===== src/rtl/digi_ota_array.sv =====
// digi_ota_array
// Array of CHANNELS independent digital transconductance channels. Each channel
// synchronises a differential pair of comparator bits, turns it into an
// UP/DN/HOLD decision, integrates that decision into a saturating accumulator,
// and compares the accumulator with a shared ramp to form a PWM output. A
// per-channel hold timer keeps the pad driver enabled for HOLD cycles after the
// last non-zero decision.
//
// Ports:
//   clk       clock
//   rst_n     asynchronous active-low reset (release synchronous to clk)
//   ena       global enable; low freezes acc, ramp, tmr, out and sat, clears out_oe
//   vip, vin  per-channel asynchronous comparator inputs
//   gain_sel  shared integrator step select, step = 1 << gain_sel
//   out       per-channel PWM output (registered acc > ramp)
//   out_oe    per-channel drive enable (registered tmr != 0 && ena)
//   sat       per-channel flag, integrator sitting on either rail
module digi_ota_array #(
    parameter int CHANNELS    = 2,
    parameter int ACC_W       = 6,
    parameter int SYNC_STAGES = 2,
    parameter int HOLD        = 4
) (
    input  logic                clk,
    input  logic                rst_n,
    input  logic                ena,
    input  logic [CHANNELS-1:0] vip,
    input  logic [CHANNELS-1:0] vin,
    input  logic [1:0]          gain_sel,
    output logic [CHANNELS-1:0] out,
    output logic [CHANNELS-1:0] out_oe,
    output logic [CHANNELS-1:0] sat
);

    localparam logic [ACC_W-1:0] ACC_MID = {1'b1, {(ACC_W-1){1'b0}}};
    localparam logic [ACC_W-1:0] ACC_MAX = {ACC_W{1'b1}};
    localparam logic [7:0]       HOLD_LD = 8'(HOLD);

    // Index SYNC_STAGES-1 is the oldest (fully synchronised) sample.
    logic [SYNC_STAGES-1:0][CHANNELS-1:0] r_vip_sync;
    logic [SYNC_STAGES-1:0][CHANNELS-1:0] r_vin_sync;

    logic [CHANNELS-1:0][ACC_W-1:0] r_acc;
    logic [CHANNELS-1:0][7:0]       r_tmr;
    logic [ACC_W-1:0]               r_ramp;
    logic [CHANNELS-1:0]            r_out;
    logic [CHANNELS-1:0]            r_oe;
    logic [CHANNELS-1:0]            r_sat;

    logic [CHANNELS-1:0] w_vip;
    logic [CHANNELS-1:0] w_vin;
    logic [CHANNELS-1:0] w_up;
    logic [CHANNELS-1:0] w_dn;
    logic [ACC_W:0]      w_step;

    // One integration step computed one bit wider than the accumulator so that
    // both overflow (carry) and underflow (borrow) are visible in the MSB and
    // the result can be clamped to the rail instead of wrapping.
    function automatic logic [ACC_W-1:0] f_integrate(
        input logic [ACC_W-1:0] acc,
        input logic             up,
        input logic             dn,
        input logic [ACC_W:0]   step
    );
        logic [ACC_W:0] ext;
        ext = {1'b0, acc};
        if (up) begin
            ext = ext + step;
            return ext[ACC_W] ? ACC_MAX : ext[ACC_W-1:0];
        end else if (dn) begin
            ext = ext - step;
            return ext[ACC_W] ? '0 : ext[ACC_W-1:0];
        end
        return acc;
    endfunction

    // Synchronisers run regardless of ena so the decision is always current.
    always_ff @(posedge clk or negedge rst_n) begin
        if (!rst_n) begin
            r_vip_sync <= '0;
            r_vin_sync <= '0;
        end else begin
            r_vip_sync <= {r_vip_sync[SYNC_STAGES-2:0], vip};
            r_vin_sync <= {r_vin_sync[SYNC_STAGES-2:0], vin};
        end
    end

    assign w_vip  = r_vip_sync[SYNC_STAGES-1];
    assign w_vin  = r_vin_sync[SYNC_STAGES-1];
    assign w_up   = w_vip & ~w_vin;
    assign w_dn   = ~w_vip & w_vin;
    assign w_step = (ACC_W+1)'(1) << gain_sel;

    // Integrator, hold timer and shared ramp: all frozen while ena is low.
    always_ff @(posedge clk or negedge rst_n) begin
        if (!rst_n) begin
            r_acc  <= {CHANNELS{ACC_MID}};
            r_tmr  <= '0;
            r_ramp <= '0;
        end else if (ena) begin
            r_ramp <= r_ramp + 1'b1;
            for (int i = 0; i < CHANNELS; i++) begin
                r_acc[i] <= f_integrate(r_acc[i], w_up[i], w_dn[i], w_step);
                if (w_up[i] || w_dn[i]) begin
                    r_tmr[i] <= HOLD_LD;
                end else if (r_tmr[i] != 8'd0) begin
                    r_tmr[i] <= r_tmr[i] - 8'd1;
                end
            end
        end
    end

    // Output stage: out and sat hold while disabled; out_oe drops the cycle
    // after ena falls and comes back as soon as ena returns with tmr non-zero.
    always_ff @(posedge clk or negedge rst_n) begin
        if (!rst_n) begin
            r_out <= '0;
            r_oe  <= '0;
            r_sat <= '0;
        end else begin
            for (int i = 0; i < CHANNELS; i++) begin
                r_oe[i] <= (r_tmr[i] != 8'd0) && ena;
                if (ena) begin
                    r_out[i] <= (r_acc[i] > r_ramp);
                    r_sat[i] <= (r_acc[i] == '0) || (r_acc[i] == ACC_MAX);
                end
            end
        end
    end

    assign out    = r_out;
    assign out_oe = r_oe;
    assign sat    = r_sat;

endmodule


===== config.mk =====
export PLATFORM = asap7
export DESIGN_NAME = digi_ota_array
export DESIGN_NICKNAME = d
export VERILOG_FILES = /design/src/rtl/digi_ota_array.sv
export SDC_FILE = /design/constraint.sdc
export NUM_CORES = 1
export LEC_CHECK = 0
export BUFFER_PORTS_ARGS = -buffer_cell BUFx2_ASAP7_75t_R
export CORE_MARGIN = 1.5
export CORE_UTILIZATION = 50
export CORNER = TC
export CTS_CLUSTER_DIAMETER = 15
export CTS_CLUSTER_SIZE = 25
export DETAILED_ROUTE_END_ITERATION = 6
export HOLD_SLACK_MARGIN = 2.0
export PLACE_DENSITY = 0.69
export RECOVER_POWER = 50
export SETUP_SLACK_MARGIN = 2.0
export SYNTH_ARGS = -nofsm -noshare
export SYNTH_HDL_FRONTEND = slang
export SYNTH_SLANG_ARGS = --single-unit
export TNS_END_PERCENT = 10

===== constraint.sdc =====
# times in ps, capacitances in fF
create_clock -name clk -period 540 [get_ports clk]
set_clock_uncertainty 15 [all_clocks]
set_input_delay 27 -clock clk [delete_from_list [all_inputs] [get_ports clk]]
set_output_delay 27 -clock clk [all_outputs]
set_load 1 [all_outputs]

==> results of run 1 <==
==> logic make-up (layout without fill, tap and decap cells) <==
group	count (synthesis)	count (layout)
DFF	48	48
xor gates and xnor gates	14	14
adders and majority gates	5	5
AOI/OAI and AO/OA	99	99
buffers and inverters	65	91
and+or+nand+nor	93	93
other	1	48
==> repair_timing <==
item	in CTS	in global routing
setup buffers	0	0
hold buffers	18	0
hold endpoints to repair	55	0
==> cell usage in the layout, fill, tap and decap left out, types with 12 or more instances in the layout <==
master       Yosys  layout
AND2x2          16      16
AND3x1          17      17
AO21x1          27      27
BUFx2           12      37
DFFASRHQNx1     48      48
INVx1           50      50
NAND2x1         16      16
OA21x2          19      19
OAI21x1         12      12
TIEHIx1          1      48
==> per-stage QoR <==
step	hold slack, ps	setup WS, ps
after floorplan	-14.7	178
after global placement	17.4	178
after detailed placement	17.6	173
after CTS	6.35	173
after global routing	6.63	165
final	-1.98	171
==> routing by layer <==
metal | part of all wire, % | wire length [um]
M5 | 1.6 | 13
M2 | 39 | 308
M6 | 0 | 0
M3 | 52 | 413
M4 | 7.1 | 56
M7 | 0 | 0
==> synthesized netlist by cell type, types with 2 or more instances <==
cell type     n
NAND3x1       2
OAI21x1      12
XNOR2x2      11
NOR2x1       10
AND2x2       16
DFFASRHQNx1  48
AND4x1        4
NAND2x1      16
NAND2x2       2
OR3x1        10
INVx1        50
AO22x1        2
AO21x2        3
OR4x1         4
OA211x2      10
AOI21x1       9
AO32x1        5
AO221x1       3
AND3x1       17
AO21x1       27
OA21x2       19
XOR2x2        3
OR2x2         6
BUFx2        12
AOI22x1       5
AND4x2        4
OAI22x1       2
FAx1          4
==> worst paths after layout <==
check	start	to	slack (ps)
max	r_acc[6]	r_acc[9]	171
min	rst_n	r_acc[2]	-2
max reg2reg	r_acc[6]	r_acc[9]	171
min reg2reg	r_vin_sync[1]	w_vin[1]	26
max in group asynchronous	rst_n	r_acc[5]	428
min in group clk	vin[1]	r_vin_sync[1]	12
==> registers in the layout, summed over array words and instances (netlist names) <==
| signal | cells |
|---|---|
| out | 2 |
| out_oe | 2 |
| r_acc | 12 |
| r_ramp | 6 |
| r_tmr | 16 |
| r_vin_sync | 2 |
| r_vip_sync | 2 |
| sat | 2 |
| w_vin | 2 |
| w_vip | 2 |
==> report_power, final <==
| group | leakage (nW) | internal [W] | total (W) | switching (W) |
|---|---|---|---|---|
| logic | 22.7 | 0.000119 | 0.000222 | 0.000103 |
| registers | 8.33 | 0.000138 | 0.000194 | 0.0000555 |
| clock network | 0.674 | 0.0000127 | 0.0000503 | 0.0000376 |
| total | 31.7 | 0.000270 | 0.000466 | 0.000196 |
==> layout make-up <==
type	instances	share of cell area, %
Tie cell	48	4.18
Tap cell	68	3.94
Inverter	51	4.47
Clock inverter	3	0.551
Clock buffer	5	0.725
Sequential cell	48	36.2
Multi-Input combinational cell	211	45.3
Timing Repair Buffer	32	4.64
==> worst max-delay path: stages (launching register included) <==
cell and delay (ps):
DFFASRHQNx1 97, NAND2x1 32, FAx1 34, OR2x2 33, AO221x1 42, NAND3x1 33
AND2x2 28, AO32x1 24, OA21x2 21
==> results.md, run 1 <==
- Crit path required time: around 570 ps
- Final worst path period share: just under 70%
- Core area: 86.3 um2
- First-pass GRT wire length: 1.33 mm
- Largest net degree at the start of global routing: 49
- Fmax: roughly 2700 MHz
- Nature of the critical path endpoint: register
- Gr usage total: between 6 and 7%
- Die width: around 12 um
- Main combinational cell family by area after synthesis: compound AO/OA/AOI/OAI gates
- Register area: approximately 18 um2
- Synth Flop Type: DFFASRHQNx1
- Slew @ Worst Pin: 222 ps
- Final Hold Vio Count: 2
- Die footprint: 154 um2
- Die height: between 10 and 15 um
- Via density: around 6.7
- Global route hottest layer: M2
- H-tree Lvls: 2
- Detailed Place HPWL: 572 um
- Max_cap viols: 0
- Clock Latency Late Sink: 59 ps
- RSZ-0062 raised after global routing: no
- Clock Path Buffers: 2
- Syn Inst Count: 325
- Outcome: finished, violations left
- RePlAce Congestion: 0.597
- Drt drc: 0
- Critical Path Fanout Max: 7
- Synth top area share: around 41%
- First drt pass iteration count: 2
- Initial Util: 51.5%
- TritonCTS buffer count: 5
- Post-synth ARST share: 100%
- R2R cell count: 8
- M4 Use GR: 1.18%
- Register area share after synthesis: 41.0%
- Crit path time final: roughly 370 ps
- Post-CTS sizing: 0
- GRT overflow: 0
- Area delta synth->final: 13.3%
- Root Driver: BUFx2
- Leak: 31.7 nW
- Fin Setup TNS: 0 ps
- Post-Layout Cell Count: 466
- Worst EP arrival: 403 ps
- P per Cell Area: around 9300 nW/um2
- Adder and majority cell fraction of the synthesized area: 2.14%
- CTS tree: built
- Max rail drop VDD: 0.00288 V
- Failing checks: negative hold slack
- Final Setup Violations: 0
- WL per Instance: 1.70 um
- Power Total: approximately 0.00047 W
- Multi-input gate area: 22.8 um2
- Ports: 15
- Area leader, netlist: DFFASRHQNx1
- Final wirelength: 792 um
- Global Route M3 Usage: between 10% and 20%
- HP Class: primary input to asynchronous set/reset pin
- Number of DRC markers in iteration 0: 142
- Yosys cell types: 37
- Final non-filler cell area: 50.3 um2
- Flip-flop and latch count after synthesis: 48
- Row Count: 34
- Vias: 3125
- IO buf count: 14
- Fillers: between 400 and 500
- Vias in the first global route: 2819
- Mean Syn Cell Area: around 0.14 um2
- Slew HR: between 30% and 40%
- Placed Area: 48.3 um2
- Clock sink count: 48
- Critical Path Start Type: register
- Post-layout net count: 410
- Synth Warn #: 1
- Share of layout cells above drive strength 1: 29.6%
- Setup Crit Path Kind: register to register
- Ant diodes: 0
- Routed Antenna Nets: 0
- Fin. max-slew vios: 0
- DP Cell Count: 440
- Top cells by area, synth: DFFASRHQNx1, AO21x1, INVx1, OA21x2, XNOR2x2
- Clk pin slew, worst setup/hold paths: 49 ps
- M2 usage in global routing: approximately 15%
- Worst hold slack: -1.98 ps
- Compound-Gate Fraction of Synth Area: approximately a quarter
- Cell Area, Synth: about 44 um2
- Final Core Density: 58.3%
- Simple-Gate Fraction of Synth Area: 19.6%
- XOR/XNOR Fraction of Synth Area: 5.06%
Power figures use the tool's default switching activity.
==> run 2, diff against run 1 <==
--- a/config.mk
+++ b/config.mk
@@ -5,6 +5,7 @@
 export SDC_FILE = /design/constraint.sdc
 export NUM_CORES = 1
 export LEC_CHECK = 0
+export ABC_AREA = 1
 export BUFFER_PORTS_ARGS = -buffer_cell BUFx2_ASAP7_75t_R
 export CORE_MARGIN = 1.5
 export CORE_UTILIZATION = 50
==> constraint.sdc (replaced) <==
# times in ps, capacitances in fF
create_clock -name clk -period 350 [get_ports clk]
set_clock_uncertainty 15 [all_clocks]
set_input_delay 17.5 -clock clk [delete_from_list [all_inputs] [get_ports clk]]
set_output_delay 17.5 -clock clk [all_outputs]
set_load 1 [all_outputs]
==> results.md, run 2 <==
- Outcome: finished clean (was finished, violations left)
- Most common cell after layout, fill and taps aside: INVx1 (unchanged)
- Detailed Place HPWL: 702 um (was 572 um)
- Final Setup Violations: 0 (unchanged)
- Synth Warn #: 1 (unchanged)
- Slew @ Worst Pin: 138 ps (was 222 ps)
- Clock sink count: 48 (unchanged)
- Crit path time final: 312 ps (was 369 ps)
- Largest register by flop count: r_tmr (unchanged)
- Ports: 15 (unchanged)
- Vias in the first global route: 3342 (was 2819)
- Post-CTS sizing: 0 (unchanged)
- Synth Flop Type: DFFASRHQNx1 (unchanged)
- Syn Inst Count: 395 (was 325)
- DP Cell Count: 528 (was 440)
- Nature of the critical path endpoint: register (unchanged)
- Number of DRC markers in iteration 0: 60 (was 142)
- CTS tree: built (unchanged)
- Max rail drop VDD: 0.00626 V (was 0.00288 V)
- Area leader, netlist: DFFASRHQNx1 (unchanged)
- Largest net degree at the start of global routing: 31 (was 49)
- Clock Latency Late Sink: 59 ps (about the same)
- RSZ-0062 raised after global routing: no (unchanged)
- Die height: 13.4 um (was 12.4 um)
- Flip-flop and latch count after synthesis: 48 (unchanged)
- Worst hold slack: 3.78 ps (was -1.98 ps)
- Commonest cells after routing, fill and taps aside: INVx1, BUFx2, DFFASRHQNx1, TIEHIx1, NAND2x1 (was INVx1, DFFASRHQNx1, TIEHIx1)
- RePlAce Congestion: 0.515 (was 0.597)
- CP Launch Point: r_tmr[0] (was r_acc[6])
- Slew HR: 56.8% (was 30.7%)
- Biggest regs: r_tmr x16, r_acc x12, r_ramp x6 (unchanged)
- Fin. max-slew vios: 0 (unchanged)
- Register area share after synthesis: 33.5% (was 41.0%)
- GRT overflow: 0 (unchanged)
- H-tree Lvls: 2 (unchanged)
- Number of flip-flops under the largest register name: 16 (unchanged)
- Die width: 13.4 um (was 12.4 um)
- Final Hold Vio Count: 0 (was 2)
- Top-count cell post-synth: INVx1 (unchanged)
- Setup bufs post-CTS: 0 (unchanged)
- Vias: 3475 (was 3125)
- Routed Antenna Nets: 0 (unchanged)
- IO buf count: 14 (unchanged)
- Initial Util: 51.0% (was 51.5%)
- Worst EP arrival: 338 ps (was 403 ps)
- Crit path required time: 376 ps (was 574 ps)
- Top cells by area, synth: DFFASRHQNx1, OAI21x1, NAND2x1, AOI21x1, NOR2x1 (was DFFASRHQNx1, AO21x1, INVx1, OA21x2, XNOR2x2)
- Core area: 106 um2 (was 86.3 um2)
- Critical Path Start Type: register (unchanged)
- Fmax: 3210 MHz (was 2710 MHz)
- WL per Instance: 1.60 um (was 1.70 um)
- Final worst path period share: 89.1% (was 68.3%)
- Final wirelength: 902 um (was 792 um)
- First-pass GRT wire length: 1.56 mm (was 1.33 mm)
- Yosys cell types: 42 (was 37)
- Root Driver: BUFx2 (unchanged)
- Synth top area share: 33.5% (was 41.0%)
- Share of layout cells above drive strength 1: 26.7% (was 29.6%)
- Clk pin slew, worst setup/hold paths: 44 ps (was 49 ps)
- Post-layout net count: 499 (was 410)
- Setup Crit Path Kind: register to register (unchanged)
- First drt pass iteration count: 4 (was 2)
- TritonCTS buffer count: 5 (unchanged)
- Ant diodes: 0 (unchanged)
- Min-delay src: vip[0]
- Power Total: 0.000954 W (was 0.000466 W)
- Leak: 38.4 nW (was 31.7 nW)
- Cell Area, Synth: 54.3 um2 (was 44.4 um2)
- Fin Setup TNS: 0 ps (unchanged)
- Via density: 6.17 (was 6.71)
- Drt drc: 0 (unchanged)
- Most frequent cells after synthesis: INVx1, DFFASRHQNx1, NAND2x1, OAI21x1, NOR2x1 (was INVx1, DFFASRHQNx1, AO21x1, OA21x2, AND3x1)
- P per Cell Area: 15600 nW/um2 (was 9270 nW/um2)
- Gr usage total: 6.53% (was 6.49%)
- Area delta synth->final: 12.8% (was 13.3%)
- Post-Layout Cell Count: 563 (was 466)
- Die footprint: 180 um2 (was 154 um2)
- Post-synth ARST share: 100% (unchanged)
- CTS Hold Buffers Added: 25 (was 18)
- Mean Syn Cell Area: 0.137 um2 (about the same)
- Clock Path Buffers: 2 (unchanged)
- Critical Path Fanout Max: 8 (was 7)
- FF-to-FF Start: r_tmr[0] (was r_acc[6])
- Row Count: 38 (was 34)
- HP Class: primary input to register (was primary input to asynchronous set/reset pin)
- Max_cap viols: 0 (unchanged)
-- run 2: area by class of cell --
cell class | instances | area (um2)
clock buffer | 7 | 0.612
fill | 560 | 45.2
tap | 76 | 2.22
timing repair buffer | 50 | 3.76
inverter | 66 | 3.16
tie | 48 | 2.10
clock inverter | 1 | 0.0875
sequential | 48 | 18.2
multi-input combinational | 267 | 31.1
-- run 2: final timing paths --
kind / endpoint / slack [ps] / cells past startpoint
min reg2reg: w_vin[0] / 31 / 1
min in group asynchronous: r_tmr[0] / 22 / 5
min: r_vip_sync[0] / 4 / 5
max in group asynchronous: r_acc[11] / 226 / 5
max reg2reg: r_tmr[3] / 38 / 7
max: r_tmr[3] / 38 / 7
-- run 2: per-stage QoR --
| stage | worst slack (ps) | utilization [%] | cell area [um2] |
|---|---|---|---|
| after floorplan | 67.2 | - | 56.3 |
| after global placement | 45.8 | 55.0 | 58.6 |
| after detailed placement | 43.5 | 55.0 | 58.6 |
| after CTS | 37.4 | 57.4 | 61.1 |
| after global routing | 22.9 | 57.5 | 61.2 |
| final | 38.3 | 57.5 | 61.2 |
-- run 2: worst max-delay path, cell delays in order, from the launching register on --
cell and delay, ps:
DFFASRHQNx1 94, NAND2x2 35, NOR3x2 26, NAND3x2 24, NOR2x1 16, AOI21x1 44, OAI21x1 20, NAND2x1 17
-- run 2: cells by family after synthesis --
group | count (synthesis) | share of synthesized area (%)
AOI/OAI and AO/OA | 107 | 22.6
xor gates and xnor gates | 19 | 5.64
adders and majority gates | 6 | 1.99
buffers and inverters | 79 | 9.11
DFF | 48 | 33.5
other | 1 | 0.0806
and+or+nand+nor | 135 | 27.0
-- run 2: power by group --
group          leakage, nW  total [W]  internal (W)  switching [W]
clock network        0.750  0.0000811     0.0000283      0.0000528
registers             8.11   0.000308      0.000229      0.0000787
logic                 29.5   0.000565      0.000234       0.000331
total                 38.4   0.000954      0.000491       0.000463
-- run 2: routing by layer --
| metal | global-route usage, % | vias to the layer above | wire length [um] | share of wire [%] |
|---|---|---|---|---|
| M2 | 15.4 | 1957 | 368 | 41 |
| M1 | - | 1389 | - | - |
| M3 | 13.5 | 115 | 468 | 52 |
| M4 | 1.14 | 14 | 48 | 5.3 |
| M6 | 0 | 0 | 0 | 0 |
| M5 | 1.69 | 0 | 17 | 1.9 |
| M7 | 0 | - | 0 | 0 |
